This run uses the IHP SG13G2 PDK with a modified .lib file. The gates' delay, capacitance and power values were changed, so the results differ from those of the original IHP SG13G2. The other PDK files (.lef, .gds, wire RC) are unchanged.

### config.mk
export PLATFORM = ihp-sg13g2
export DESIGN_NAME = sdram_pro_arbit
export DESIGN_NICKNAME = d
export VERILOG_FILES = /design/src/rtl/sdram_pro_arbit.sv
export SDC_FILE = /design/constraint.sdc
export NUM_CORES = 1
export LEC_CHECK = 0
export BUFFER_PORTS_ARGS = -buffer_cell sg13g2_buf_4
export CAP_MARGIN = 20
export CELL_PAD_IN_SITES_DETAIL_PLACEMENT = 0
export CELL_PAD_IN_SITES_GLOBAL_PLACEMENT = 1
export CORE_ASPECT_RATIO = 0.9
export CORE_MARGIN = 17
export CORE_UTILIZATION = 28
export DETAILED_ROUTE_END_ITERATION = 8
export GPL_ROUTABILITY_DRIVEN = 0
export LIB_FILES = /design/modified/sg13g2_stdcell_typ_1p20V_25C.lib
export PLACE_DENSITY = 0.7
export SYNTH_ARGS = -nofsm -noshare
export SYNTH_HDL_FRONTEND = slang
export SYNTH_SLANG_ARGS = --single-unit
### constraint.sdc
create_clock -name sys_clk -period 1.1 [get_ports sys_clk]
set_input_delay 0.055 -clock sys_clk [delete_from_list [all_inputs] [get_ports sys_clk]]
set_output_delay 0.055 -clock sys_clk [all_outputs]
set_load 0.1 [all_outputs]
### src/rtl/sdram_pro_arbit.sv
// SDRAM command arbiter: init owns the bus until init_end, then refresh > write > read.
// Optional `ARBIT_RR_WR_RD_EN` alternates write/read when both are pending.
module sdram_pro_arbit #(
  parameter int unsigned DATA_W = 16,
  parameter int unsigned ADDR_W = 12
) (
  input  logic              sys_clk,
  input  logic              sys_rst,
  input  logic              init_end,
  input  logic [3:0]        init_cmd,
  input  logic [ADDR_W-1:0] init_addr,
  input  logic [1:0]        init_bank,
  input  logic              aref_req,
  input  logic              aref_end,
  input  logic [3:0]        aref_cmd,
  input  logic [ADDR_W-1:0] aref_addr,
  input  logic [1:0]        aref_bank,
  input  logic              wr_req,
  input  logic              wr_end,
  input  logic [3:0]        wr_cmd,
  input  logic [ADDR_W-1:0] wr_addr,
  input  logic [1:0]        wr_bank,
  input  logic              wr_sdram_en,
  input  logic [DATA_W-1:0] wr_sdram_data,
  input  logic              rd_req,
  input  logic              rd_end,
  input  logic [3:0]        rd_cmd,
  input  logic [ADDR_W-1:0] rd_addr,
  input  logic [1:0]        rd_bank,
  output logic              aref_en,
  output logic              wr_en,
  output logic              rd_en,
  output logic              sdram_cke,
  output logic [3:0]        sdram_cmd,
  output logic [ADDR_W-1:0] sdram_addr,
  output logic [1:0]        sdram_ba,
  output logic [DATA_W-1:0] sdram_dq_out,
  output logic              sdram_dq_oe
);

  localparam logic [2:0] INIT  = 3'd0;
  localparam logic [2:0] ARBIT = 3'd1;
  localparam logic [2:0] AREF  = 3'd2;
  localparam logic [2:0] WRITE = 3'd3;
  localparam logic [2:0] READ  = 3'd4;

  localparam logic [3:0] CMD_NOP = 4'b0111;

  logic [2:0]        state_q, state_d;
  logic [3:0]        cmd_d;
  logic [ADDR_W-1:0] addr_d;
  logic [1:0]        ba_d;

`ifdef ARBIT_RR_WR_RD_EN
  logic last_wr_q, last_wr_d;
`endif

  always_comb begin
    state_d = state_q;
    unique case (state_q)
      INIT:  if (init_end) state_d = ARBIT;
      ARBIT: begin
        if (aref_req) begin
          state_d = AREF;
        end else if (wr_req && rd_req) begin
`ifdef ARBIT_RR_WR_RD_EN
          state_d = last_wr_q ? READ : WRITE;
`else
          state_d = WRITE;
`endif
        end else if (wr_req) begin
          state_d = WRITE;
        end else if (rd_req) begin
          state_d = READ;
        end
      end
      AREF:  if (aref_end) state_d = ARBIT;
      WRITE: if (wr_end) state_d = ARBIT;
      READ:  if (rd_end) state_d = ARBIT;
      default: state_d = INIT;
    endcase
  end

`ifdef ARBIT_RR_WR_RD_EN
  always_comb begin
    last_wr_d = last_wr_q;
    if (state_q == ARBIT && state_d == WRITE) last_wr_d = 1'b1;
    if (state_q == ARBIT && state_d == READ)  last_wr_d = 1'b0;
  end
`endif

  // Pin mux follows the current owner; the register stage adds the one-cycle latency.
  always_comb begin
    cmd_d  = CMD_NOP;
    addr_d = '1;
    ba_d   = 2'b11;
    case (state_q)
      INIT: begin
        cmd_d  = init_cmd;
        addr_d = init_addr;
        ba_d   = init_bank;
      end
      AREF: begin
        cmd_d  = aref_cmd;
        addr_d = aref_addr;
        ba_d   = aref_bank;
      end
      WRITE: begin
        cmd_d  = wr_cmd;
        addr_d = wr_addr;
        ba_d   = wr_bank;
      end
      READ: begin
        cmd_d  = rd_cmd;
        addr_d = rd_addr;
        ba_d   = rd_bank;
      end
      default: ;
    endcase
  end

  always_ff @(posedge sys_clk) begin
    if (sys_rst) begin
      state_q      <= INIT;
      sdram_cmd    <= CMD_NOP;
      sdram_addr   <= '1;
      sdram_ba     <= 2'b11;
      sdram_dq_out <= '0;
      sdram_dq_oe  <= 1'b0;
`ifdef ARBIT_RR_WR_RD_EN
      last_wr_q    <= 1'b0;
`endif
    end else begin
      state_q    <= state_d;
      sdram_cmd  <= cmd_d;
      sdram_addr <= addr_d;
      sdram_ba   <= ba_d;
      if (state_q == WRITE) begin
        sdram_dq_out <= wr_sdram_data;
        sdram_dq_oe  <= wr_sdram_en;
      end else begin
        sdram_dq_oe  <= 1'b0;
      end
`ifdef ARBIT_RR_WR_RD_EN
      last_wr_q <= last_wr_d;
`endif
    end
  end

  assign aref_en   = (state_q == AREF);
  assign wr_en     = (state_q == WRITE);
  assign rd_en     = (state_q == READ);
  assign sdram_cke = 1'b1;

endmodule

### ihp-sg13g2_excerpts/config.mk
# Excerpt of ihp-sg13g2/config.mk
# The design's config.mk overrides what is set with ?=.
export DONT_USE_CELLS += \
sg13g2_lgcp_1 \
sg13g2_sighold \
sg13g2_slgcp_1 \
sg13g2_dfrbp_2
export IO_PLACER_V ?= Metal2
export IO_PLACER_H ?= Metal3
export CORE_MARGIN ?= 17.5
export PLACE_DENSITY ?= 0.65
export MIN_ROUTING_LAYER    ?= Metal2
export MAX_ROUTING_LAYER    ?= Metal5
### ihp-sg13g2_excerpts/tech.lef
# Excerpt of ihp-sg13g2/lef/sg13g2_tech.lef
LAYER Metal1
  TYPE ROUTING ;
  DIRECTION HORIZONTAL ;
  PITCH 0.42 ;
  WIDTH 0.16 ;
END Metal1
LAYER Metal2
  TYPE ROUTING ;
  DIRECTION VERTICAL ;
  PITCH 0.48 ;
  WIDTH 0.20 ;
END Metal2
LAYER Metal3
  TYPE ROUTING ;
  DIRECTION HORIZONTAL ;
  PITCH 0.42 ;
  WIDTH 0.20 ;
END Metal3
LAYER Metal4
  TYPE ROUTING ;
  DIRECTION VERTICAL ;
  PITCH 0.48 ;
  WIDTH 0.20 ;
END Metal4
LAYER Metal5
  TYPE ROUTING ;
  DIRECTION HORIZONTAL ;
  PITCH 0.42 ;
  WIDTH 0.20 ;
END Metal5
# Excerpt of ihp-sg13g2/lef/sg13g2_stdcell.lef
SITE CoreSite
  CLASS CORE ;
  SIZE 0.48 BY 3.78 ;
END CoreSite
### ihp-sg13g2_excerpts/setRC.tcl
# Excerpt of ihp-sg13g2/setRC.tcl
# kohm/um and pF/um, for estimates until the routed wires are extracted.
set_layer_rc -layer Metal2 -resistance 2.53519E-03 -capacitance 1.69121E-04
set_layer_rc -layer Metal3 -resistance 1.54329E-03 -capacitance 1.82832E-04
set_layer_rc -layer Metal4 -resistance 6.31424E-04 -capacitance 1.66454E-04
set_layer_rc -layer Metal5 -resistance 6.84051E-04 -capacitance 8.57431E-05
set_wire_rc -signal -resistance 2.07259E-03 -capacitance 1.73072E-04
set_wire_rc -clock -resistance 2.48603E-03 -capacitance 1.44812E-04
### ihp-sg13g2_excerpts/modified/cells.lib
/* modified .lib (not the original values) */
/* Excerpt of the modified library that the flow read. Cells: for some kinds of gate, the type with
   the most instances after synthesis (run 1). Some cells of the worst setup path after synthesis
   (run 1) are included. Delay tables are given for some arcs of that path, cut to the rows and
   columns near its slews and loads. Where several tables fit an arc's edges, the slowest sets its
   delay; tables that set no delay on this path are left out. Further tables are examples, with
   their first few index points only. Everything else is left out. */
/* /design/modified/sg13g2_stdcell_typ_1p20V_25C.lib (modified) */
library (sg13g2_stdcell_typ_1p20V_25C) {
  delay_model : table_lookup;
  capacitive_load_unit (1,pf);
  leakage_power_unit : "1pW";
  time_unit : "1ns";
  voltage_unit : "1V";
  nom_voltage : 1.2;
  power_lut_template (POWER_7x7ds1) {
    variable_1 : input_transition_time;
    variable_2 : total_output_net_capacitance;
  }
  lu_table_template (TIMING_DELAY_7x7ds1) {
    variable_1 : input_net_transition;
    variable_2 : total_output_net_capacitance;
  }
  power_lut_template (passive_POWER_7x1ds1) {
    variable_1 : input_transition_time;
  }
  cell (sg13g2_a21oi_1) {
    area : 9.072;
    cell_leakage_power : 52.6594;
    pin (Y) {
      direction : "output";
      function : "!((A1*A2)+B1)";
      internal_power () {
        related_pin : "B1";
        rise_power (POWER_7x7ds1) {
          index_1 ("0.0186, 0.0966, 0.174");
          index_2 ("0.001, 0.0234");
          values ( \
            "0.00251345, 0.00301494", \
            "0.00244683, 0.00273601", \
            "0.00261942, 0.00265021" \
          );
        }
      }
    }
    pin (A1) {
      direction : "input";
      capacitance : 0.00349615;
    }
    pin (A2) {
      direction : "input";
      capacitance : 0.00353741;
    }
    pin (B1) {
      direction : "input";
      capacitance : 0.00333882;
    }
  }
  cell (sg13g2_a221oi_1) {
    area : 14.5152;
    pin (Y) {
      direction : "output";
      function : "!((A1*A2)+(B1*B2)+C1)";
      timing () {
        related_pin : "B1";
        timing_sense : negative_unate;
        timing_type : combinational;
        when : "(A1 * !A2 * B2 * !C1)";
        cell_fall (TIMING_DELAY_7x7ds1) {
          index_1 ("0.6408, 1.263");
          index_2 ("0.001, 0.0234, 0.039");
          values ( \
            "0.144351, 0.324809, 0.41227", \
            "0.188525, 0.435871, 0.551277" \
          );
        }
      }
    }
    pin (A1) {
      direction : "input";
      capacitance : 0.0034412;
    }
    pin (A2) {
      direction : "input";
      capacitance : 0.00348287;
    }
    pin (B1) {
      direction : "input";
      capacitance : 0.00339245;
    }
    pin (B2) {
      direction : "input";
      capacitance : 0.00350388;
    }
    pin (C1) {
      direction : "input";
      capacitance : 0.00331284;
    }
  }
  cell (sg13g2_and2_1) {
    area : 9.072;
    cell_leakage_power : 79.8138;
    pin (X) {
      direction : "output";
      function : "(A*B)";
      timing () {
        related_pin : "A";
        timing_sense : positive_unate;
        timing_type : combinational;
        cell_rise (TIMING_DELAY_7x7ds1) {
          index_1 ("0.0186, 0.0966, 0.174");
          index_2 ("0.001, 0.0234, 0.039");
          values ( \
            "0.0616567, 0.125626, 0.16627", \
            "0.0915931, 0.156468, 0.197041", \
            "0.111238, 0.176881, 0.217665" \
          );
        }
      }
    }
    pin (A) {
      direction : "input";
      capacitance : 0.00261884;
    }
    pin (B) {
      direction : "input";
      capacitance : 0.0026122;
    }
  }
  cell (sg13g2_buf_2) {
    area : 9.072;
    cell_leakage_power : 107.112;
    pin (X) {
      direction : "output";
      function : "A";
      timing () {
        related_pin : "A";
        timing_sense : positive_unate;
        timing_type : combinational;
        cell_fall (TIMING_DELAY_7x7ds1) {
          index_1 ("0.0186, 0.0966");
          index_2 ("0.001, 0.0468, 0.078");
          values ( \
            "0.0787515, 0.158113, 0.203441", \
            "0.125554, 0.206592, 0.25203" \
          );
        }
      }
    }
    pin (A) {
      direction : "input";
      capacitance : 0.00204302;
    }
  }
  cell (sg13g2_buf_8) {
    area : 23.5872;
    pin (X) {
      direction : "output";
      function : "A";
      timing () {
        related_pin : "A";
        timing_sense : positive_unate;
        timing_type : combinational;
        cell_fall (TIMING_DELAY_7x7ds1) {
          index_1 ("0.0186, 0.0966");
          index_2 ("0.001, 0.1872, 0.312");
          values ( \
            "0.0813226, 0.165873, 0.21195", \
            "0.129255, 0.215367, 0.26152" \
          );
        }
      }
    }
    pin (A) {
      direction : "input";
      capacitance : 0.00668131;
    }
  }
  cell (sg13g2_dfrbpq_1) {
    area : 48.9888;
    cell_leakage_power : 357.361;
    pin (Q) {
      direction : "output";
      function : "IQ";
      timing () {
        related_pin : "CLK";
        timing_sense : non_unate;
        timing_type : rising_edge;
        cell_fall (TIMING_DELAY_7x7ds1) {
          index_1 ("0.0186, 0.0966");
          index_2 ("0.001, 0.0234");
          values ( \
            "0.145028, 0.196571", \
            "0.18038, 0.232042" \
          );
        }
      }
    }
    pin (CLK) {
      direction : "input";
      capacitance : 0.00315744;
      internal_power () {
        rise_power (passive_POWER_7x1ds1) {
          index_1 ("0.0186, 0.0966, 0.174");
          values ( \
            "0.0223145, 0.0215342, 0.0215875" \
          );
        }
      }
    }
    pin (D) {
      direction : "input";
      capacitance : 0.00161837;
    }
    pin (RESET_B) {
      direction : "input";
      capacitance : 0.00579879;
    }
    ff (IQ,IQN) {
      clear : "RESET_B'";
      clocked_on : "CLK";
      next_state : "D";
    }
  }
  cell (sg13g2_inv_1) {
    area : 5.4432;
    cell_leakage_power : 30.8716;
    pin (Y) {
      direction : "output";
      function : "!(A)";
      timing () {
        related_pin : "A";
        timing_sense : negative_unate;
        timing_type : combinational;
        cell_rise (TIMING_DELAY_7x7ds1) {
          index_1 ("0.0186, 0.0966, 0.174");
          index_2 ("0.001, 0.0234");
          values ( \
            "0.0185082, 0.0764072", \
            "0.0358501, 0.114641", \
            "0.0445134, 0.144927" \
          );
        }
      }
    }
    pin (A) {
      direction : "input";
      capacitance : 0.00220794;
    }
  }
  cell (sg13g2_mux2_1) {
    area : 18.144;
    cell_leakage_power : 96.0722;
    pin (X) {
      direction : "output";
      function : "(!S*A0)+(S*A1)";
      timing () {
        related_pin : "A0";
        timing_sense : positive_unate;
        timing_type : combinational;
        cell_rise (TIMING_DELAY_7x7ds1) {
          index_1 ("0.0186, 0.0966");
          index_2 ("0.001, 0.0234");
          values ( \
            "0.104202, 0.197346", \
            "0.151042, 0.244625" \
          );
        }
      }
    }
    pin (A0) {
      direction : "input";
      capacitance : 0.00266933;
    }
    pin (A1) {
      direction : "input";
      capacitance : 0.00276923;
    }
    pin (S) {
      direction : "input";
      capacitance : 0.0048483;
    }
  }
  cell (sg13g2_nand2_1) {
    area : 7.2576;
    cell_leakage_power : 54.4346;
    pin (Y) {
      direction : "output";
      function : "!(A*B)";
      timing () {
        related_pin : "A";
        timing_sense : negative_unate;
        timing_type : combinational;
        cell_rise (TIMING_DELAY_7x7ds1) {
          index_1 ("0.0186, 0.0966, 0.174");
          index_2 ("0.001, 0.0234");
          values ( \
            "0.0195375, 0.0746999", \
            "0.0375868, 0.111381", \
            "0.0465942, 0.140445" \
          );
        }
      }
      internal_power () {
        related_pin : "B";
        rise_power (POWER_7x7ds1) {
          index_1 ("0.0186, 0.0966, 0.174");
          index_2 ("0.001, 0.0234");
          values ( \
            "0.00347185, 0.00373445", \
            "0.00320033, 0.00349216", \
            "0.0034074, 0.0033824" \
          );
        }
      }
    }
    pin (A) {
      direction : "input";
      capacitance : 0.00328996;
    }
    pin (B) {
      direction : "input";
      capacitance : 0.00339506;
    }
  }
  cell (sg13g2_nand2b_1) {
    area : 9.072;
    pin (Y) {
      direction : "output";
      function : "!(!A_N*B)";
      timing () {
        related_pin : "A_N";
        timing_sense : positive_unate;
        timing_type : combinational;
        cell_fall (TIMING_DELAY_7x7ds1) {
          index_1 ("0.0186, 0.0966");
          index_2 ("0.001, 0.0234, 0.039");
          values ( \
            "0.0538793, 0.13647, 0.191578", \
            "0.081578, 0.164679, 0.219919" \
          );
        }
      }
    }
    pin (A_N) {
      direction : "input";
      capacitance : 0.00255609;
    }
    pin (B) {
      direction : "input";
      capacitance : 0.00344892;
    }
  }
  cell (sg13g2_nor2_1) {
    area : 7.2576;
    pin (Y) {
      direction : "output";
      function : "!(A+B)";
      timing () {
        related_pin : "B";
        timing_sense : negative_unate;
        timing_type : combinational;
        cell_rise (TIMING_DELAY_7x7ds1) {
          index_1 ("0.0186, 0.0966");
          index_2 ("0.0648, 0.108");
          values ( \
            "0.357441, 0.575905", \
            "0.389099, 0.607931" \
          );
        }
      }
    }
    pin (A) {
      direction : "input";
      capacitance : 0.00273661;
    }
    pin (B) {
      direction : "input";
      capacitance : 0.00262715;
    }
  }
  cell (sg13g2_nor2b_1) {
    area : 9.072;
    cell_leakage_power : 69.0367;
    pin (Y) {
      direction : "output";
      function : "!(A+!B_N)";
    }
    pin (A) {
      direction : "input";
      capacitance : 0.00263113;
    }
    pin (B_N) {
      direction : "input";
      capacitance : 0.00203934;
    }
  }
  cell (sg13g2_o21ai_1) {
    area : 9.072;
    cell_leakage_power : 79.7832;
    pin (Y) {
      direction : "output";
      function : "!((A1+A2)*B1)";
      timing () {
        related_pin : "A1";
        timing_sense : negative_unate;
        timing_type : combinational;
        cell_rise (TIMING_DELAY_7x7ds1) {
          index_1 ("0.0186, 0.0966");
          index_2 ("0.001, 0.0234, 0.039");
          values ( \
            "0.0534732, 0.178902, 0.264787", \
            "0.0762786, 0.204826, 0.290938" \
          );
        }
      }
    }
    pin (A1) {
      direction : "input";
      capacitance : 0.0028321;
    }
    pin (A2) {
      direction : "input";
      capacitance : 0.0028061;
    }
    pin (B1) {
      direction : "input";
      capacitance : 0.00269609;
    }
  }
  cell (sg13g2_or2_1) {
    area : 9.072;
    cell_leakage_power : 66.6391;
    pin (X) {
      direction : "output";
      function : "(A+B)";
      timing () {
        related_pin : "A";
        timing_sense : positive_unate;
        timing_type : combinational;
        cell_rise (TIMING_DELAY_7x7ds1) {
          index_1 ("0.0186, 0.0966, 0.174");
          index_2 ("0.001, 0.0234");
          values ( \
            "0.0479117, 0.10399", \
            "0.0795008, 0.136024", \
            "0.0998725, 0.157134" \
          );
        }
      }
    }
    pin (A) {
      direction : "input";
      capacitance : 0.00283906;
    }
    pin (B) {
      direction : "input";
      capacitance : 0.00264169;
    }
  }
  cell (sg13g2_tiehi) {
    area : 7.2576;
    cell_leakage_power : 47.0335;
    pin (L_HI) {
      direction : "output";
      function : "1";
    }
  }
}
# results with the modified .lib
* Use of the excerpt's cells after synthesis (run 1)
** Cells by type
- a21oi_1 :: number 41, area 372.0 um2
- dfrbpq_1 :: number 38, area 1861.6 um2
- nand2_1 :: number 35, area 254.0 um2
- nand2b_1 :: number 27, area 244.9 um2
- o21ai_1 :: number 13, area 117.9 um2
- a221oi_1 :: number 10, area 145.2 um2
- inv_1 :: number 9, area 49.0 um2
- buf_2 :: number 8, area 72.6 um2
- nor2b_1 :: number 8, area 72.6 um2
- nor2_1 :: number 8, area 58.1 um2
- buf_8 :: number 4, area 94.3 um2
- mux2_1 :: number 4, area 72.6 um2
- or2_1 :: number 3, area 27.2 um2
- and2_1 :: number 1, area 9.1 um2
- tiehi :: number 1, area 7.3 um2
- types not in the excerpt (12) :: number 39, area 395.1 um2
- all cells :: number 249, area 3853.4 um2

* Cell delays on the worst setup path before layout (run 1)
OpenSTA, ideal clock, no wires.
** Launch
- Kind :: register to register
- Launch clock arrival :: 0.0000 ns
** Arcs
- dfrbpq_1 :: arc CLK->Q, edges rise->fall, input slew 0.0000 ns, load capacitance 0.0066 pF, arc delay 0.1494 ns
- buf_8 :: arc A->X, edges fall->fall, input slew 0.0286 ns, load capacitance 0.0196 pF, arc delay 0.0960 ns
- buf_2 :: arc A->X, edges fall->fall, input slew 0.0301 ns, load capacitance 0.0268 pF, arc delay 0.1304 ns
- nand2b_1 :: arc A_N->Y, edges fall->fall, input slew 0.0687 ns, load capacitance 0.0052 pF, arc delay 0.0871 ns
- nor2_1 :: arc B->Y, edges fall->rise, input slew 0.0421 ns, load capacitance 0.1034 pF, arc delay 0.5622 ns
- a221oi_1 :: arc B1->Y, edges rise->fall, input slew 0.7475 ns, load capacitance 0.0032 pF, arc delay 0.1711 ns
- nand2_1 :: arc A->Y, edges fall->rise, input slew 0.1558 ns, load capacitance 0.0016 pF, arc delay 0.0469 ns
** End of the path
- Arrival time :: 1.2431 ns
- Required time :: 0.9860 ns
- Slack :: -0.2571 ns

# results with the modified .lib
==> summary.md, run 1 <==
| Metric | Value |
|---|---|
| First-pass GRT wire length | `18.48 mm` |
| Routed len/inst | `24.63 µm` |
| Full die area | `0.02291 mm²` |
| Least-Margin Pin Slew | `225.9 ps` |
| Die Span Y | `145.3 µm` |
| Vias in the first global route | `2662` |
| Status | `finished clean` |
| Yosys top cell by area | `dfrbpq_1` |
| LEAKAGE | `313.2 nW` |
| CORE AREA | `0.01306 mm²` |
| DRC | `0` |
| Dominant cell by count in the synthesized netlist | `a21oi_1` |
| Cell Area, Synth | `0.003854 mm²` |
| Post-Syn Area per Cell | `15.48 µm²` |
| Cts bufs inserted | `9` |
| Crit Path Category | `reg -> reg` |
| Min Tclk post-route | `1064 ps` |
| Ports | `137` |
| DRT Pass-1 Iters | `4` |
| Total grt overflow | `0` |
| Drt total wl | `12.64 mm` |
| Max-fanout violation count | `0` |
| Top cells by area, synth | `dfrbpq_1 (48%), a21oi_1 (9.7%), nand2_1 (6.6%)` |
| Slew Limit Fails | `0` |
| Initial Util | `29.52%` |
| Nets | `611` |
| DP HPWL | `10.00 mm` |
| Initial antenna violation count | `0` |
| Worst setup EP type | `flip-flop` |
| Post-synth cell types | `27` |
| Via count | `2479` |
| Peak supply drop | `22.12 mV` |
| Area growth syn-to-layout | `89.92%` |
| Setup TNS | `0 ps` |
| Max-cap violations | `0` |
| Number of clock sinks | `38` |
| Synth Register Bits | `38` |
| Worst Clk Skew | `10.36 ps` |
| Critical-path cell list | `buf_4 -> nor2_2 -> buf_1 -> buf_1 -> buf_1 -> a221oi_1 -> nand2_1` |
| Endpoints failing setup | `0` |
| Min-delay worst type | `in -> reg` |
| Fin area | `0.007319 mm²` |
| Worst-Skew Late Latency | `300 ps` |
| Synth top area share | `48.31%` |
| YS warnings | `1` |
| Sequential fraction of the synthesis area | `48.31%` |
| Cell Area, Placed | `0.006096 mm²` |
| Required time of the critical path | `1300 ps` |
| Crit path DAT | `1260 ps` |
| Top cells by count, synth | `a21oi_1 (41), dfrbpq_1 (38), nand2_1 (35)` |
| Clock buffer depth | `2` |
| Power Density | `853.8 mW/mm²` |
| CTS tree | `built` |
| CP Max Fanout | `8` |
| Antenna viol nets, final | `0` |
| Layout Utilization | `56.06%` |
| GR Util All Layers | `7.339%` |
| CP max-delay cell | `dfrbpq_1` |
| Total power draw | `0.006249 W` |
| Most common cell on crit path | `buf_1` |
| Port bufs | `135` |
| Post-synth top flop | `dfrbpq_1` |
| Largest net degree at the start of global routing | `9` |
| Crit path launch type | `flip-flop` |
| Worst path max stage delay | `250 ps` |
| Clock transition at path regs | `60 ps` |
| Clk root buf | `buf_4` |
| Achievable frequency | `939.4 MHz` |
| Number of diodes | `0` |
| Final Hold Vio Count | `0` |
| Share of cells above drive strength 1 | `32.16%` |
| FP Rows | `28` |
| Vias per cell | `4.832` |
| DR iter-0 viols | `108` |
| Tap Cells | `0` |
| Final Cycle Share | `96.77%` |
| Htree depth | `3` |
| Mapped Cells | `249` |
| Die W | `157.7 µm` |
| Slew margin rel. | `90.99%` |
==> repair_timing <==
item / in CTS / in global routing
cloned: 0 / 0
resized for setup: 7 / 11
setup endpoints to repair: 3 / 23
setup buffers: 0 / 17
hold endpoints to repair: 35 / 1
pin swaps: 0 / 2
hold buffers: 50 / 1
==> per-layer routing <==
metal   GRT usage (%)  wire length (µm)
Metal2          19.45              7391
Metal3          10.61              5040
Metal4         0.1343               203
Metal5              0                 0
==> where the power goes <==
group | switching [W] | total, W | internal, W
registers | 0.0000304 | 0.00395 | 0.00392
logic | 0.000668 | 0.00145 | 0.000786
clock network | 0.000352 | 0.000848 | 0.000495
total | 0.00105 | 0.00625 | 0.00520
==> stage by stage <==
stage	worst slack, ps	hold slack (ps)	instances
2_1_floorplan	39.31	132.0	287
3_3_place_gp	71.68	214.2	434
3_5_place_dp	35.59	216.4	434
4_1_cts	0.6861	0.1807	495
5_1_grt	-37.32	1.127	513
6_report	35.50	16.83	513
==> registers in the layout, indices dropped and copies added (netlist names) <==
register,flops
sdram_dq_out,16
state_q,3
sdram_cmd,4
sdram_dq_oe,1
sdram_ba,2
sdram_addr,12
==> cells in the final DEF (no fill, tap or decap), drive strengths merged <==
cell type	count
buf	197
dlygate4sd3	51
a21oi	41
tiehi	39
dfrbpq	38
nand2	36
nand2b	27
o21ai	13
a22oi	11
a221oi	10
inv	10
nor2b	9
nor2	9
nor3	8
mux2	4
or2	3
nor4	2
a21o	2
and2	1
nand4	1
or3	1
==> logic make-up after synthesis <==
logic type	synth area share (%)
AOI/OAI and AO/OA	20.24
buffers and inverters	8.146
muxes	1.883
other	0.1883
DFF	48.31
and+or+nand+nor	21.24
==> worst max-delay path: cells and delay by family, from the launching register on <==
family | cells | cell delay (ps)
AOI/OAI and AO/OA | 1 | 110
buffers and inverters | 4 | 480
DFF | 1 | 250
and+or+nand+nor | 2 | 120
==> path summary, 6_finish.rpt <==
kind                                     start                           end  slack [ps]  depth (start not counted)
hold / removal                       rd_cmd[3]       sdram_cmd[3]$_SDFF_PP0_          20                          5
setup / recovery       state_q[0]$_SDFFE_PP0P_       sdram_cmd[0]$_SDFF_PP1_          40                          7
hold reg to reg   sdram_dq_out[8]$_SDFFE_PP0P_  sdram_dq_out[8]$_SDFFE_PP0P_         280                          2
setup reg to reg       state_q[0]$_SDFFE_PP0P_       sdram_cmd[0]$_SDFF_PP1_          40                          7
==> final cells by class <==
cell class	instances	area, µm²
fill	760	5737
timing repair buffer	237	3270
sequential	38	1865
multi-input combinational	178	1682
tie	39	283.0
clock buffer	11	159.7
inverter	10	59.88
Power figures use the tool's default switching activity.
==> inputs of run 2 (changes only) <==
ABC_AREA = 1   (was default)
CORE_ASPECT_RATIO = 1.4   (was 0.9)
PLACE_DENSITY = 0.71   (was 0.7)
# results with the modified .lib
==> run 2 against run 1 <==
  * Area after synthesis shrank 9.3%
  * Sequential share of layout area barely moved
  * Power up 61%
  * Highest routed layer is now Metal5
==> summary.md, run 2 <==
| Metric | Value |
|---|---|
| Fin area | `0.007308 mm² (-0.15%)` |
| Sequential fraction of the synthesis area | `53.26% (+5.0 points)` |
| Antenna viol nets, final | `0 (unchanged)` |
| Required time of the critical path | `1270 ps (-30 ps)` |
| Die Span Y | `166.2 µm (+14%)` |
| Metal2 wire length | `6.849 mm (-7.3%)` |
| CORE AREA | `0.01209 mm² (-7.4%)` |
| Synth top area share | `53.26% (+5.0 points)` |
| YS warnings | `1 (unchanged)` |
| Nets | `584 (-4.4%)` |
| Crit path launch type | `flip-flop` |
| Tap Cells | `0 (unchanged)` |
| Synth Register Bits | `38 (unchanged)` |
| Share of cells above drive strength 1 | `34.77% (+2.6 points)` |
| Clock buffer depth | `2 (unchanged)` |
| CP Max Fanout | `7 (-1)` |
| Hold Crit Start | `init_addr[8]` |
| DP HPWL | `8.887 mm (-11%)` |
| Worst Hold Depth | `3 (-2)` |
| Mapped Cells | `203 (-18%)` |
| Final Hold Vio Count | `0 (unchanged)` |
| CTS tree | `built` |
| First-pass GRT wire length | `19.33 mm (+4.6%)` |
| Slew margin rel. | `91.49% (+0.50 points)` |
| Post-Syn Area per Cell | `17.22 µm² (+11%)` |
| Routed len/inst | `27.69 µm (+12%)` |
| Port bufs | `135 (unchanged)` |
| LEAKAGE | `280.5 nW (-10%)` |
| FILL cells | `613 (-19%)` |
| Max reg flops | `16 (unchanged)` |
| Status | `finished clean` |
| Achievable frequency | `1005 MHz (+7.0%)` |
| R2R Setup Slk | `110 ps (+70 ps)` |
| Worst setup EP type | `flip-flop` |
| Vias in the first global route | `2633 (-1.1%)` |
| Pre-CTS setup slack | `21.51 ps (-14.08 ps)` |
| Area growth syn-to-layout | `109.0%` |
| Via count | `2380 (-4.0%)` |
| Routed wire length on Metal4 | `647 µm (+220%)` |
| Htree depth | `3 (unchanged)` |
| Cell Area, Placed | `0.005597 mm² (-8.2%)` |
| Max-cap violations | `0 (unchanged)` |
| Largest net degree at the start of global routing | `9 (unchanged)` |
| Crit path DAT | `1170 ps (-90 ps)` |
| Most frequent cells in the layout | `buf_4 (146), dlygate4sd3_1 (87), tiehi (39)` |
| Post-synth cell types | `17 (-37%)` |
| Yosys top cell by area | `dfrbpq_1` |
| Endpoints failing setup | `0 (unchanged)` |
| Min-delay worst type | `in -> reg` |
| FP Rows | `34 (+21%)` |
| FF-to-FF Start | `state_q[2]$_SDFFE_PP0P_` |
| Top cells by area, synth | `dfrbpq_1 (53%), a22oi_1 (11%), buf_8 (8.8%)` |
| Vias per cell | `4.897 (+1.3%)` |
| Cell Area, Synth | `0.003496 mm² (-9.3%)` |
| Min Tclk post-route | `994.8 ps (-69.71 ps)` |
| Cts bufs inserted | `9 (unchanged)` |
| Most common cell after layout, fill and taps aside | `buf_4` |
| Number of clock sinks | `38 (unchanged)` |
| Final Cycle Share | `90.44% (-6.3 points)` |
| Post-synth top flop | `dfrbpq_1` |
| Max-fanout violation count | `0 (unchanged)` |
| Most flops, register | `sdram_dq_out` |
| Full die area | `0.02135 mm² (-6.8%)` |
| Die W | `128.4 µm (-19%)` |
| Least-Margin Pin Slew | `213.4 ps (-12.50 ps)` |
| Total grt overflow | `0 (unchanged)` |
| R2R Path End | `sdram_dq_out[4]$_SDFFE_PP0P_` |
| Clock transition at path regs | `60 ps (about the same)` |
| Number of diodes | `0 (unchanged)` |
| DRC | `0 (unchanged)` |
| Dominant cell by count in the synthesized netlist | `dfrbpq_1` |
| GR Util All Layers | `8.385% (+1.0 points)` |
| DRT Pass-1 Iters | `4 (unchanged)` |
| Peak supply drop | `9.942 mV (-55%)` |
| Total power draw | `0.01003 W (+61%)` |
| Setup ws final | `105.2 ps (+69.71 ps)` |
| Initial antenna violation count | `0 (unchanged)` |
| Clk root buf | `buf_4` |
| Crit Path Category | `reg -> reg` |
| Hold endpoint | `sdram_addr[8]$_SDFF_PP1_` |
| Worst Clk Skew | `5.351 ps (-5.013 ps)` |
| Initial Util | `28.92% (-0.60 points)` |
| Setup TNS | `0 ps (unchanged)` |
| Layout Utilization | `60.44% (+4.4 points)` |
| R2R depth | `8 (+1)` |
| Drt total wl | `13.46 mm (+6.5%)` |
| Ports | `137 (unchanged)` |
| DR iter-0 viols | `164 (+52%)` |
| Metal3 wire length | `5.955 mm (+18%)` |
| Power Density | `1372 mW/mm² (+61%)` |
| Top cells by count, synth | `dfrbpq_1 (38), a22oi_1 (34), inv_1 (24)` |
| Worst-Skew Late Latency | `290 ps (about the same)` |
| Largest registers | `sdram_dq_out x16, sdram_addr x12, sdram_cmd x4` |
| Slew Limit Fails | `0 (unchanged)` |
[run 2: changes by cell type after synthesis, sizes merged, moves of 4 or more]
| cell | before | now |
|---|---|---|
| nand2b | 27 | 1 |
| nand2 | 36 | 12 |
| a22oi | 11 | 34 |
| nand3 | 0 | 22 |
| a21oi | 41 | 20 |
| inv | 10 | 25 |
| a221oi | 10 | 0 |
| buf | 22 | 16 |
| nor2b | 9 | 3 |
| mux2 | 4 | 0 |
| o21ai | 13 | 17 |
[run 2: metrics by stage]
step                      hold slack (ps)  cells
after CTS                          0.7781    480
final                               18.52    486
after global routing                1.386    486
after detailed placement            227.7    384
after floorplan                     146.4    241
after global placement              227.0    384
[run 2: logic make-up (layout without fill, tap and decap cells)]
family,Yosys count,in the layout,synth area share [%]
other,1,39,0.2077
flip-flops,38,38,53.26
AO/OA/AOI/OAI,71,71,20.16
buffers and inverters,41,286,13.34
AND/OR/NAND/NOR,52,52,13.03
[run 2: worst max-delay path by stage]
stage                                  startpoint                           end  cells after the start
after global placement    state_q[2]$_SDFFE_PP0P_      sdram_addr[8]$_SDFF_PP1_                      5
after detailed placement  state_q[2]$_SDFFE_PP0P_  sdram_dq_out[4]$_SDFFE_PP0P_                      7
final                     state_q[2]$_SDFFE_PP0P_  sdram_dq_out[4]$_SDFFE_PP0P_                      8
after global routing      state_q[2]$_SDFFE_PP0P_  sdram_dq_out[4]$_SDFFE_PP0P_                      8
after floorplan           state_q[0]$_SDFFE_PP0P_      sdram_addr[1]$_SDFF_PP1_                      6
after CTS                 state_q[2]$_SDFFE_PP0P_                         wr_en                      5
[run 2: power by group]
part / internal, W / switching (W)
logic: 0.00176 / 0.00241
clock network: 0.000495 / 0.000338
registers: 0.00489 / 0.000129
total: 0.00715 / 0.00288
[run 2: what timing repair did]
action	4_1_cts	5_1_grt
setup buffers	0	4
pin swaps	0	1
hold buffers	85	2
endpoints found under the hold margin	35	2
gates resized for setup	6	12
endpoints found under the setup margin	6	21
[run 2: layout make-up]
class,instances,area (µm²),share of cell area (%)
Timing Repair Buffer,250,3689,50.47
Clock buffer,11,159.7,2.185
Inverter,25,139.7,1.912
Multi-Input combinational cell,123,1172,16.04
Sequential cell,38,1865,25.52
Tie cell,39,283.0,3.873
[run 2: worst max-delay path: stages, from the launching register on]
cell and delay (ps):
dfrbpq_1 180, inv_2 50, nand2_2 60, nor2_2 100, buf_8 130, buf_1 100
buf_4 150, o21ai_1 50, a21oi_1 60
[run 2: routing by layer]
metal | part of all wire, % | global-route usage (%)
Metal5 | 0.030 | 0
Metal4 | 4.8 | 1.073
Metal2 | 51 | 19.94
Metal3 | 44 | 13.20
